==> config.mk <==
export PLATFORM = asap7
export DESIGN_NAME = pipeline_control
export DESIGN_NICKNAME = d
export VERILOG_FILES = /design/src/rtl/cpu_types_pkg.sv /design/src/rtl/pipeline_control_sat_counter.sv /design/src/rtl/pipeline_control.sv
export SDC_FILE = /design/constraint.sdc
export NUM_CORES = 1
export LEC_CHECK = 0
export ABC_AREA = 1
export ABC_CLOCK_PERIOD_IN_PS = 271
export BUFFER_PORTS_ARGS = -buffer_cell BUFx3_ASAP7_75t_R
export CAP_MARGIN = 25
export CORE_MARGIN = 1
export CORE_UTILIZATION = 35
export CORNER = TC
export CTS_BUF_LIST = BUFx4_ASAP7_75t_R
export CTS_CLUSTER_DIAMETER = 40
export DETAILED_ROUTE_END_ITERATION = 7
export MAX_ROUTING_LAYER = M5
export PLACE_DENSITY = 0.69
export SETUP_SLACK_MARGIN = 30.0
export SLEW_MARGIN = 20
export SYNTH_ARGS = -nofsm -noshare
export SYNTH_HDL_FRONTEND = slang
export SYNTH_SLANG_ARGS = --single-unit
==> constraint.sdc <==
# times in ps, capacitances in fF
create_clock -name clk -period 271 [get_ports clk]
set_input_delay 27.1 -clock clk [delete_from_list [all_inputs] [get_ports clk]]
set_output_delay 27.1 -clock clk [all_outputs]
set_load 1 [all_outputs]
==> src/rtl/cpu_types_pkg.sv <==
// Shared types for the five-stage core.
// Holds the pipeline controller state encoding and the drain counter width.
package cpu_types;

    typedef enum logic [1:0] {
        FLUSH  = 2'd0,
        RUN    = 2'd1,
        DRAIN  = 2'd2,
        HALTED = 2'd3
    } pipeline_ctrl_state_t;

    localparam int DRAIN_CNT_WIDTH = 4;

endpackage

==> src/rtl/pipeline_control_sat_counter.sv <==
// Saturating up-counter with synchronous clear; sticks at all-ones.
module sat_counter #(
    parameter int WIDTH = 32
) (
    input  logic             clk,
    input  logic             clear,
    input  logic             inc,
    output logic [WIDTH-1:0] count
);

    logic [WIDTH-1:0] count_q;

    always_ff @(posedge clk) begin
        if (clear) begin
            count_q <= '0;
        end else if (inc && (count_q != {WIDTH{1'b1}})) begin
            count_q <= count_q + 1'b1;
        end
    end

    assign count = count_q;

endmodule

==> src/rtl/pipeline_control.sv <==
// Central sequencing controller: PC / pipeline-register enables and bubbles,
// post-reset flush, ebreak drain-and-halt, and the stall-cycle counter.
module pipeline_control
    import cpu_types::*;
#(
    parameter int DRAIN_CYCLES    = 3,
    parameter int STALL_CNT_WIDTH = 32
) (
    input  logic                       clk,
    input  logic                       rst,
    input  logic                       decode_ready,
    input  logic                       decode_jump,
    input  logic                       decode_ebreak,
    input  logic                       resume,
    output logic                       pc_we,
    output logic                       pc_sel_jump,
    output logic                       fd_we,
    output logic                       fd_flush,
    output logic                       de_flush,
    output logic                       halted,
    output logic [1:0]                 state,
    output logic [STALL_CNT_WIDTH-1:0] stall_cycles
);

    localparam logic [DRAIN_CNT_WIDTH-1:0] DRAIN_LOAD = DRAIN_CNT_WIDTH'(DRAIN_CYCLES - 1);

    pipeline_ctrl_state_t        state_q, state_next;
    logic [DRAIN_CNT_WIDTH-1:0]  drain_q, drain_next;
    logic                        stall_inc;

    always_ff @(posedge clk) begin
        if (rst) begin
            state_q <= FLUSH;
            drain_q <= '0;
        end else begin
            state_q <= state_next;
            drain_q <= drain_next;
        end
    end

    // Mealy outputs: enables react to decode inputs in the same cycle.
    always_comb begin
        state_next  = state_q;
        drain_next  = drain_q;
        stall_inc   = 1'b0;
        pc_we       = 1'b0;
        pc_sel_jump = 1'b0;
        fd_we       = 1'b0;
        fd_flush    = 1'b0;
        de_flush    = 1'b0;
        halted      = 1'b0;

        unique case (state_q)
            FLUSH: begin
                fd_flush   = 1'b1;
                de_flush   = 1'b1;
                state_next = RUN;
            end
            RUN: begin
                if (!decode_ready) begin
                    de_flush  = 1'b1;
                    stall_inc = 1'b1;
                end else if (decode_ebreak) begin
                    fd_flush   = 1'b1;
                    state_next = DRAIN;
                    drain_next = DRAIN_LOAD;
                end else if (decode_jump) begin
                    pc_we       = 1'b1;
                    pc_sel_jump = 1'b1;
                    fd_flush    = 1'b1;
                end else begin
                    pc_we = 1'b1;
                    fd_we = 1'b1;
                end
            end
            DRAIN: begin
                fd_flush = 1'b1;
                de_flush = 1'b1;
                if (drain_q == '0) begin
                    state_next = HALTED;
                end else begin
                    drain_next = drain_q - 1'b1;
                end
            end
            HALTED: begin
                halted = 1'b1;
                if (resume) begin
                    state_next = RUN;
                end
            end
            default: begin
                state_next = FLUSH;
            end
        endcase
    end

    sat_counter #(
        .WIDTH(STALL_CNT_WIDTH)
    ) u_stall_counter (
        .clk  (clk),
        .clear(rst),
        .inc  (stall_inc),
        .count(stall_cycles)
    );

    assign state = state_q;

endmodule
After elaboration in Yosys (flattened, before gate mapping)
Index checks and enable logic that the tools add are counted.
{"block": "classes", "add_sub_neg": 2, "eq_ne": 9, "muxes": 27, "reduce_logical": 7}
{"op": "adder 32 x 1 -> 32 bit, second input constant", "n": 1}
{"op": "inequality test 32 bit, second input constant", "n": 1}
{"op": "two-way mux 1 bit", "n": 16}
{"op": "two-way mux 4 bit", "n": 3}
{"op": "inequality test 2 bit, second input constant", "n": 5}
{"op": "two-way mux 2 bit", "n": 4}
{"op": "case mux 2 bit (4 select lines)", "n": 1}
{"op": "case mux 4 bit (2 select lines)", "n": 1}
{"op": "AND reduction 4 bit", "n": 2}
{"op": "== test 2 bit, second input constant", "n": 2}
{"op": "zero test 4 bit", "n": 1}
{"op": "case mux 1 bit (2 select lines)", "n": 2}
{"op": "subtractor 4 x 1 -> 4 bit, second input constant", "n": 1}
{"op": "== test 2 x 1 -> 1 bit, second input constant", "n": 1}
{"op": "zero test 2 bit", "n": 1}
{"op": "nonzero test 2 bit", "n": 1}
{"op": "OR reduction 2 bit", "n": 1}
{"op": "logical AND 1 bit", "n": 1}
{"block": "totals", "reg_bits": 38, "in_bits": 6, "out_inout_bits": 40}

Longest topological paths before layout
Gate-level depths: netlist of the first run.
{"block": "logic_depth", "word_depth": 4, "ltp_mapped": 10, "mapped_depth_nobuf": 9}

Hierarchy
A second synthesis of the first run with hierarchy kept.
{"block": "hier_totals", "cells_unflattened": 378, "hier_area_um2": 42.865}
{"mod": "sat_counter", "instances": 1, "cells_each": 316, "area_each_um2": 35.152, "seq_area_each_um2": 9.331}
{"mod": "pipeline_control", "instances": 1, "cells_each": 62, "area_each_um2": 7.713, "seq_area_each_um2": 1.750}

Worst setup path after synthesis of the first run
Ideal clock, no wire load.
{"block": "synth_timing", "path_type": "reg-to-reg", "from": "register u_stall_counter.count_q[0], in the netlist u_stall_counter.count[0]", "to": "register u_stall_counter.count_q[22], in the netlist u_stall_counter.count[22]", "setup_time_ps": 21.6, "arrival_ps": 265.2, "required_ps": 249.4, "slack_ps": -15.8, "stages_incl_launch_ff": 9, "path_buffers": 1, "synth_period_minus_slack_ps": 286.8, "path_cell_list": "DFFHQNx1 NOR2x2 NAND2x2 NOR2x2 AND2x4 AOI21x1 BUFx6f OAI21x1 AOI21x1"}
{"block": "synth_between", "elab_chain_cells": 2}
{"element": "start: declaration", "line_no": "pipeline_control_sat_counter.sv:11", "rtl": "logic [WIDTH-1:0] count_q;"}
{"element": "start signal: assignment", "line_no": "pipeline_control_sat_counter.sv:17", "rtl": "count_q <= count_q + 1'b1;"}
{"element": "branches (longest 2 deep; another with adder 32 x 1 -> 32 bit)"}
Several ways; the timed one is not identified.
A chain may end at the register's enable or synchronous reset.

Worst setup path after layout of the first run
{"block": "layout_timing", "from": "register u_stall_counter.count_q[19], in the netlist u_stall_counter.count[19]", "to": "register u_stall_counter.count_q[0], in the netlist u_stall_counter.count[0]"}
{"block": "layout_between", "elab_chain_cells": 2}
{"element": "inequality test 32 bit", "line_no": "pipeline_control_sat_counter.sv:16", "rtl": "end else if (inc && (count_q != {WIDTH{1'b1}})) begin"}
{"element": "logical AND 1 bit", "line_no": "pipeline_control_sat_counter.sv:16"}
Every way passes these cells.

==> impl_metrics.ini, run 1 <==
[clock_tree]
clkTransAtPathRegs_ps = 25
cts_buffers = 5
clockBufferDepth = 2
clk_latency_ps = 58
clock-sinks = 38
cts_root_buffer = BUFx4
htree_levels = 2
cts_tree = done

[setup_path]
endpoint_kind = register
critPathArrivalTime_ps = 310
startpoint_type = register
r2r-start = u_stall_counter.count[19]
reg2reg_depth = 9
path_max_fanout = 7
rr_endpoint = u_stall_counter.count[0]
rrSetupSlack_ps = 7
critPathRequiredTime_ps = 316
critical_path_class = reg2reg

[floorplanning]
io_pins = 46
die_area_um2 = 181.3
rows = 42
chipHeight_um = 13.46
die_w_um = 13.46
initial_utilization = 0.3560
core_um2 = 129.2

[pwr]
p_total_uw = 381.7
powerDensity_nw_per_um2 = 5980
ir_drop_mv = 2.712
p_leak_uw = 0.06994

[sta]
relSlewSlack = 0.7684
skew_ps = 3.840
hold-worst-slack_ps = 6.176
worst_slew_pin_slew_ps = 74.10
post-route-min-period_ps = 264.5
period_share = 0.9759
timing.final.max_slew_violations = 0
fmax_ghz = 3.781
hold_violations = 0
rsz0062_at_grt = yes
setup_violations = 0

[logic_synthesis]
synth_top_area_frac = 0.2409
synth_compound_area_frac = 0.1889
yosys-top-cells-count = 66 x NOR2x1, 64 x NAND2x1, 44 x INVx1
synth_nets = 403
ys_warn_count = 1
syn-cell-area_um2 = 46.00
synth_seq_area_share = 0.2409
synth-main-ff-cell = DFFHQNx1
avgSynthCellArea_um2 = 0.1159
synthAdderAreaFrac = 0
synth_comb_area_leader = simple AND/OR/NAND/NOR gates
synth.most_common_cell = NOR2x1
ys_top_cells_by_area = DFFHQNx1 24%, NOR2x1 13%, NAND2x1 12%
ys_types = 26
synthArstFlopShare = 0
yosys.area_share.simple = 0.4700
synth_xor_area_frac = 0.01395
synthCells = 397
synth_top_area_cell = DFFHQNx1
synth_seq_cells = 38

[cells_and_area]
final_nets = 556
antennaDiodeCount = 0
multi_input_area_um2 = 32.32
final_area_um2 = 63.82
area_delta_synth_final_pct = 38.73
final_layout_size_suffix_gt1_frac = 0.4918
filler_cell_count = 643
regArea_um2 = 11.10

[placed_design]
placed_area_um2 = 57.08
place.gp.congestion = 0.6158
dp_hpwl_um = 858.2
io_buffers = 45

[min_path]
hold_start = rst
holdCritPathClass = in2reg
whs_endpoint = state[0]
hold_depth = 3

[drt]
drt-initial-drc-count = 27
ant_nets = 0
firstDrtPassIters = 3
drc = 0
dr_total_vias = 3677
via_per_inst = 5.791
wl_um = 1083
post_drt_wl_per_cell_um = 1.706

[global_route]
overflow = 0
grt_pass1_vias = 3569
grt_usage = 0.09848
grt_pass1_wl_um = 1727
grt_max_degree = 18

[status]
run_status = finished, final reports clean

[run]
cap_violations = 0
registers in the layout, indices dropped and copies added, names as in the netlist:
signal	cells
drain_q	4
state	2
u_stall_counter.count	32
report_power, final:
part	switching [uW]	leakage, uW	internal, uW
Combinational	51.5	0.0606	46.7
Sequential	4.63	0.00839	171
Clock	59.5	0.000912	47.9
Total	116	0.0699	266
placed cells by master, fill, tap and decap left out, types with 10 or more instances in the layout:
| cell type | n |
|---|---|
| AND2x2 | 18 |
| DFFHQNx1 | 37 |
| AOI21x1 | 35 |
| NAND2x2 | 29 |
| OA21x2 | 10 |
| NOR2x2 | 24 |
| NOR3x1 | 12 |
| BUFx3 | 142 |
| INVx1 | 43 |
| NOR2x1 | 59 |
| NAND2x1 | 51 |
| INVx2 | 11 |
| OAI21x1 | 22 |
kinds of logic after synthesis:
group / Yosys count
simple gates: 211
compound gates: 78
buf+inv: 66
flops: 38
xor+xnor: 4
final cells by class:
class / count / area share
Clock inverter: 1 / 0.001142
Clock buffer: 7 / 0.01119
Multi-Input combinational cell: 294 / 0.5065
Inverter: 56 / 0.04318
Sequential cell: 38 / 0.1739
Tap cell: 84 / 0.03838
Timing Repair inverter: 1 / 0.001142
Timing Repair Buffer: 154 / 0.2246
routing by layer:
| metal | vias up | wire length [um] | GRT usage |
|---|---|---|---|
| M1 | 1536 | - | - |
| M2 | 1956 | 418 | 0.1620 |
| M3 | 152 | 569 | 0.1640 |
| M4 | 33 | 69 | 0.02164 |
| M5 | 0 | 26 | 0.01731 |
| M6 | 0 | 0 | - |
| M7 | - | 0 | - |
through the flow:
stage | setup slack, ps | cells | util | setup TNS (ps)
final | 6.537 | 635 | 0.4939 | 0
after global routing | 0.2835 | 635 | 0.4939 | 0
after CTS | 12.99 | 623 | 0.4792 | 0
after detailed placement | 0.8447 | 581 | 0.4418 | 0
after global placement | 1.850 | 581 | 0.4418 | 0
after floorplan | -14.19 | 397 | - | -188.5
timing repair:
action | in CTS | in global routing
hold buffers | 1 | 0
setup endpoints to repair | 39 | 38
pin swaps | 32 | 17
setup buffers | 31 | 12
gates cloned | 2 | 0
resized for setup | 21 | 16
hold endpoints to repair | 2 | 0
critical path, stage by stage, from the launching register on:
cell,delay [ps]
DFFHQNx1,59
NOR2x1,24
NAND2x2,22
NOR2x2,19
AND2x4,25
AOI21x1,14
BUFx6f,24
BUFx12f,21
XOR2x2,28
NOR2x1,10
worst max-delay path by stage:
stage                               from                         to  slack, ps  cells after the start
4_1_cts        u_stall_counter.count[28]  u_stall_counter.count[27]         13                      9
5_1_grt        u_stall_counter.count[29]   u_stall_counter.count[0]        0.3                      9
3_3_place_gp   u_stall_counter.count[25]   u_stall_counter.count[0]          2                      8
2_1_floorplan   u_stall_counter.count[3]  u_stall_counter.count[22]        -14                      8
6_report       u_stall_counter.count[19]   u_stall_counter.count[0]          7                      9
3_5_place_dp   u_stall_counter.count[25]   u_stall_counter.count[0]        0.8                      8
Power figures use the tool's default switching activity.
==> run 2: changes to the inputs <==
Settings changed: ABC_AREA 1 to default, GPL_TIMING_DRIVEN from default to 1, PLACE_DENSITY 0.69 to 0.7.
==> run 2 against run 1 <==
Net effect:
- the flow now finishes with violations (setup timing)
- critical path depth is 2 lower
- register-to-register slack got worse by 18 ps
- clock-buffer cell count unchanged
- hold slack better by 6.9 ps
- total power down 21%
- flip-flop and latch count stayed put
- setup slack lost 18 ps
- clock skew increased by 0.12 ps
- first-iteration DRC count grew 74%
- non-clock buffer count down 29
- final cell count decreased by 29%
- critical path type unchanged
- highest routed layer unchanged
==> impl_metrics.ini, run 2 <==
[status]
run_status = finished with violations
violations = setup timing

[drt]
firstDrtPassIters = 3
drc = 0
drt-initial-drc-count = 47
wl_um = 789
dr_total_vias = 2902
post_drt_wl_per_cell_um = 1.753
via_per_inst = 6.449
ant_nets = 0

[setup_path]
crit_path_start = u_stall_counter.count[8]
critical_path_class = reg2reg
crit_path_cell_trace = OR5x1, OR3x2, BUFx6f, OR3x1, BUFx3, AO21x1, AND3x1
slowest_delay_ps = 55
r2r-start = u_stall_counter.count[8]
endpoint_kind = register
rr_endpoint = u_stall_counter.count[22]
slowest_stage = DFFHQNx1
path_max_fanout = 7
reg2reg_depth = 7
rrSetupSlack_ps = -11
critPathArrivalTime_ps = 336
cp-endpoint = u_stall_counter.count[22]
critPathRequiredTime_ps = 324
startpoint_type = register

[min_path]
holdCritPathClass = in2reg
hold_depth = 3

[logic_synthesis]
ys_types = 31
ys_top_cells_by_area = DFFHQNx1 34%, OR4x1 6.0%, INVx1 5.7%
synthArstFlopShare = 0
syn-cell-area_um2 = 32.43
synth_nets = 265
synth_seq_area_share = 0.3417
synth_top_area_cell = DFFHQNx1
synth_top_area_frac = 0.3417
synth.most_common_cell = INVx1
avgSynthCellArea_um2 = 0.1252
ys_warn_count = 1
synthCells = 259
synth-main-ff-cell = DFFHQNx1
synth_seq_cells = 38
yosys-top-cells-count = 42 x INVx1, 38 x DFFHQNx1, 19 x OR4x1

[cells_and_area]
final_cell_mix = 112 x BUFx3, 42 x INVx1, 38 x DFFHQNx1
filler_cell_count = 486
final_layout_size_suffix_gt1_frac = 0.4895
area_delta_synth_final_pct = 41.73
final_common_cell = BUFx3
antennaDiodeCount = 0
final_util = 0.5088
largest_register_ff_count = 32
final_nets = 385

[pwr]
powerDensity_nw_per_um2 = 6558
p_total_uw = 301.4
ir_drop_mv = 2.162
p_leak_uw = 0.05281

[clock_tree]
clkTransAtPathRegs_ps = 23
clock-sinks = 38
cts_root_buffer = BUFx4
cts_buffers = 5
clk_latency_ps = 56
cts_tree = done
htree_levels = 2
clockBufferDepth = 2

[sta]
period_share = 1.041
timing.final.max_slew_violations = 0
fin_tns_setup_ps = -164.7
skew_ps = 3.959
setup_ws_ps = -11.23
worst_slew_pin_slew_ps = 73.76
relSlewSlack = 0.7695
rsz0062_at_grt = yes
setup_violations = 25
hold_violations = 0
post-route-min-period_ps = 282.2
fmax_ghz = 3.543

[placed_design]
dp_hpwl_um = 595.6
place.gp.congestion = 0.6056
io_buffers = 45
dp_slack_ps = -19.79

[floorplanning]
io_pins = 46
initial_utilization = 0.3590
core_um2 = 90.32
die_area_um2 = 135.1
die_w_um = 11.63
rows = 35
chipHeight_um = 11.63

[global_route]
use_m4 = 0.01478
use_m3 = 0.1366
grtUsagem2 = 0.1745
grt_usage = 0.09285
overflow = 0
grt_pass1_vias = 2737
grt_pass1_wl_um = 1269
top_usage_layer = M2
grt_max_degree = 21

[run]
cap_violations = 0
run 2: cell count changes after synthesis, sizes merged, moves of 15 or more:
cell | previous run | this run
OR3 | 3 | 18
OAI21 | 22 | 4
NOR2 | 82 | 13
AOI21 | 35 | 2
OR4 | 0 | 20
NAND2 | 80 | 6
run 2: cell type report:
type,count,area (um^2),area share
timing repair buffer,125,11.47,0.2497
clock buffer,7,0.7144,0.01555
clock inverter,1,0.07290,0.001586
multi-input combinational,166,18.68,0.4064
inverter,43,1.895,0.04124
tap,70,2.041,0.04442
sequential,38,11.08,0.2411
run 2: per-stage QoR:
stage                     instances  hold WS [ps]  cell area (um^2)
after global routing            450         14.35             45.96
after detailed placement        421         57.61             42.70
after floorplan                 259         41.05             32.60
final                           450         13.07             45.96
after global placement          421         57.56             42.70
after CTS                       447         11.91             45.58
run 2: worst min-delay path by stage:
stage                start                        end
floorplan              rst  u_stall_counter.count[30]
global placement    resume                   state[1]
detailed placement  resume                   state[1]
CTS                    rst  u_stall_counter.count[31]
global route           rst                 drain_q[2]
finish                 rst  u_stall_counter.count[31]
run 2: critical path: cells and delay by family (launching register included):
kind / cells / cell delay (ps)
AOI/OAI and AO/OA: 1 / 20
DFF: 1 / 55
buffers and inverters: 2 / 49
and+or+nand+nor: 4 / 155
run 2: cells by family after synthesis:
logic type      Yosys count  synth area share
compound gates           57            0.2325
flops                    38            0.3417
buf+inv                  55           0.09218
simple gates            106            0.3188
xor+xnor                  3           0.01484
run 2: repair_timing:
item	4_1_cts	5_1_grt
gates cloned	2	0
gates resized for setup	10	3
hold buffers	3	0
hold endpoints to repair	3	0
setup buffers	13	3
pin swaps	37	15
endpoints found under the setup margin	36	37
run 2: layer usage:
metal  wire length, um  part of all wire
M4                  57             0.072
M5                  27             0.034
M3                 368              0.47
M2                 335              0.42
M7                   0                 0
M6                   0                 0
run 2: report_power, final:
group / total [uW] / leakage [uW] / internal [uW] / switching (uW)
logic: 29.7 / 0.0436 / 16.3 / 13.4
registers: 168 / 0.00833 / 167 / 1.07
clock network: 104 / 0.000912 / 47.9 / 55.9
total: 301 / 0.0528 / 231 / 70.4
==> run 3: changes to the inputs <==
Settings changed: SKIP_CTS_REPAIR_TIMING from default to 1.
==> run 3 against run 2 <==
Net effect:
- largest cell class unchanged
- maximum frequency decreased by 1.6%
- the flow still finishes with violations (setup timing)
- final cell count decreased by 0.89%
- flip-flop and latch count unchanged
- register-to-register slack got worse by 5 ps
- setup slack got worse by 4.6 ps
- die area unchanged
- combinational power decreased by 5%
==> impl_metrics.ini, run 3 (synthesis gave the netlist of run 2 again) <==
[sta]
setup_violations = 17
fmax_ghz = 3.486
relSlewSlack = 0.7716
skew_ps = 3.567
hold_violations = 0
timing.final.max_slew_violations = 0
rsz0062_at_grt = yes
worst_slew_pin_slew_ps = 73.10
setup_ws_ps = -15.84
period_share = 1.058
post-route-min-period_ps = 286.8

[placed_design]
placed_area_um2 = 42.70
io_buffers = 45
dp_hpwl_um = 595.6
place.gp.congestion = 0.6056
dp_cells = 421

[global_route]
overflow = 0
grt_pass1_vias = 2605
grt_pass1_wl_um = 1209
grt_max_degree = 21
grt_usage = 0.08819

[drt]
drt-initial-drc-count = 59
post_drt_wl_per_cell_um = 1.767
firstDrtPassIters = 2
via_per_inst = 6.430
dr_total_vias = 2868
wl_um = 788
ant_nets = 0
drc = 0

[clock_tree]
clk_latency_ps = 56
htree_levels = 2
clockBufferDepth = 2
clkTransAtPathRegs_ps = 24
cts_root_buffer = BUFx4
clock-sinks = 38
cts_buffers = 5
cts_tree = done

[setup_path]
rrSetupSlack_ps = -16
endpoint_kind = register
critPathArrivalTime_ps = 339
startpoint_type = register
r2r-start = u_stall_counter.count[8]
reg2reg_depth = 6
critical_path_class = reg2reg
rr_endpoint = u_stall_counter.count[21]
critPathRequiredTime_ps = 323
path_max_fanout = 6

[floorplanning]
io_pins = 46
rows = 35
core_um2 = 90.32
die_w_um = 11.63
chipHeight_um = 11.63
die_area_um2 = 135.1
initial_utilization = 0.3590

[cells_and_area]
area_delta_synth_final_pct = 39.84
final_cell_mix = 112 x BUFx3, 42 x INVx1, 38 x DFFHQNx1
antennaDiodeCount = 0
final_common_cell = BUFx3
final_layout_size_suffix_gt1_frac = 0.4787
largest_register_ff_count = 32
final_area_um2 = 45.34
final_nets = 381
stdcell_count = 446

[run]
cap_violations = 0

[status]
run_status = finished with violations
violations = setup timing

[min_path]
holdCritPathClass = in2reg
whs_endpoint = u_stall_counter.count[31]
hold_start = rst
hold_depth = 3

[pwr]
ir_drop_mv = 2.325
p_total_uw = 300.4
p_leak_uw = 0.05101
powerDensity_nw_per_um2 = 6624
==> run 3: cell count changes in the layout (fill, tap and decap cells not counted) <==
cell,before,now
NAND2x2,3,1
BUFx6f,10,5
NAND2x1,3,5
AO31x2,7,8
==> run 3: metrics by stage <==
step,setup slack (ps),TNS [ps],hold slack (ps),utilization
2_1_floorplan,-38.82,-611.3,41.05,-
3_3_place_gp,-14.86,-99.59,57.56,0.4728
3_5_place_dp,-19.79,-173.2,57.61,0.4728
4_1_cts,-17.53,-185.8,-4.541,0.4815
5_1_grt,-19.78,-260.5,14.15,0.5020
6_report,-15.84,-128.5,12.50,0.5020
==> run 3: area by class of cell <==
cell class                      count  area [um^2]
Fill cell                         486        44.98
Multi-Input combinational cell    167        18.79
Sequential cell                    38        11.08
Timing Repair Buffer              120        10.75
Tap cell                           70        2.041
Inverter                           43        1.895
Clock buffer                        7       0.7144
Clock inverter                      1      0.07290
==> run 3: how the worst max path moves through the flow <==
stage | from | to | slack (ps) | depth (start not counted)
3_3_place_gp | u_stall_counter.count[0] | u_stall_counter.count[31] | -15 | 5
2_1_floorplan | u_stall_counter.count[4] | u_stall_counter.count[10] | -39 | 7
5_1_grt | u_stall_counter.count[8] | u_stall_counter.count[23] | -20 | 7
4_1_cts | u_stall_counter.count[0] | u_stall_counter.count[31] | -18 | 5
6_report | u_stall_counter.count[8] | u_stall_counter.count[21] | -16 | 6
3_5_place_dp | u_stall_counter.count[0] | u_stall_counter.count[31] | -20 | 5
==> run 3: worst max-delay path, stage by stage (launching register included) <==
cell and delay (ps):
DFFHQNx1 55, OR5x1 53, OR3x2 47, BUFx3 25, OR3x1 34, OR3x1 32, OA211x2 36
==> run 3: power by group <==
group | internal [uW] | switching [uW]
logic | 15.4 | 12.8
registers | 167 | 1.34
clock network | 47.9 | 56.1
total | 230 | 70.3
==> run 3: metal layers <==
layer  vias to the layer above  routed length, um  GRT usage
M1                        1154                  -          -
M2                        1520                331     0.1657
M3                         167                367     0.1271
M4                          27                 64    0.01685
M5                           0                 25    0.02112
M6                           0                  0          -
M7                           -                  0          -
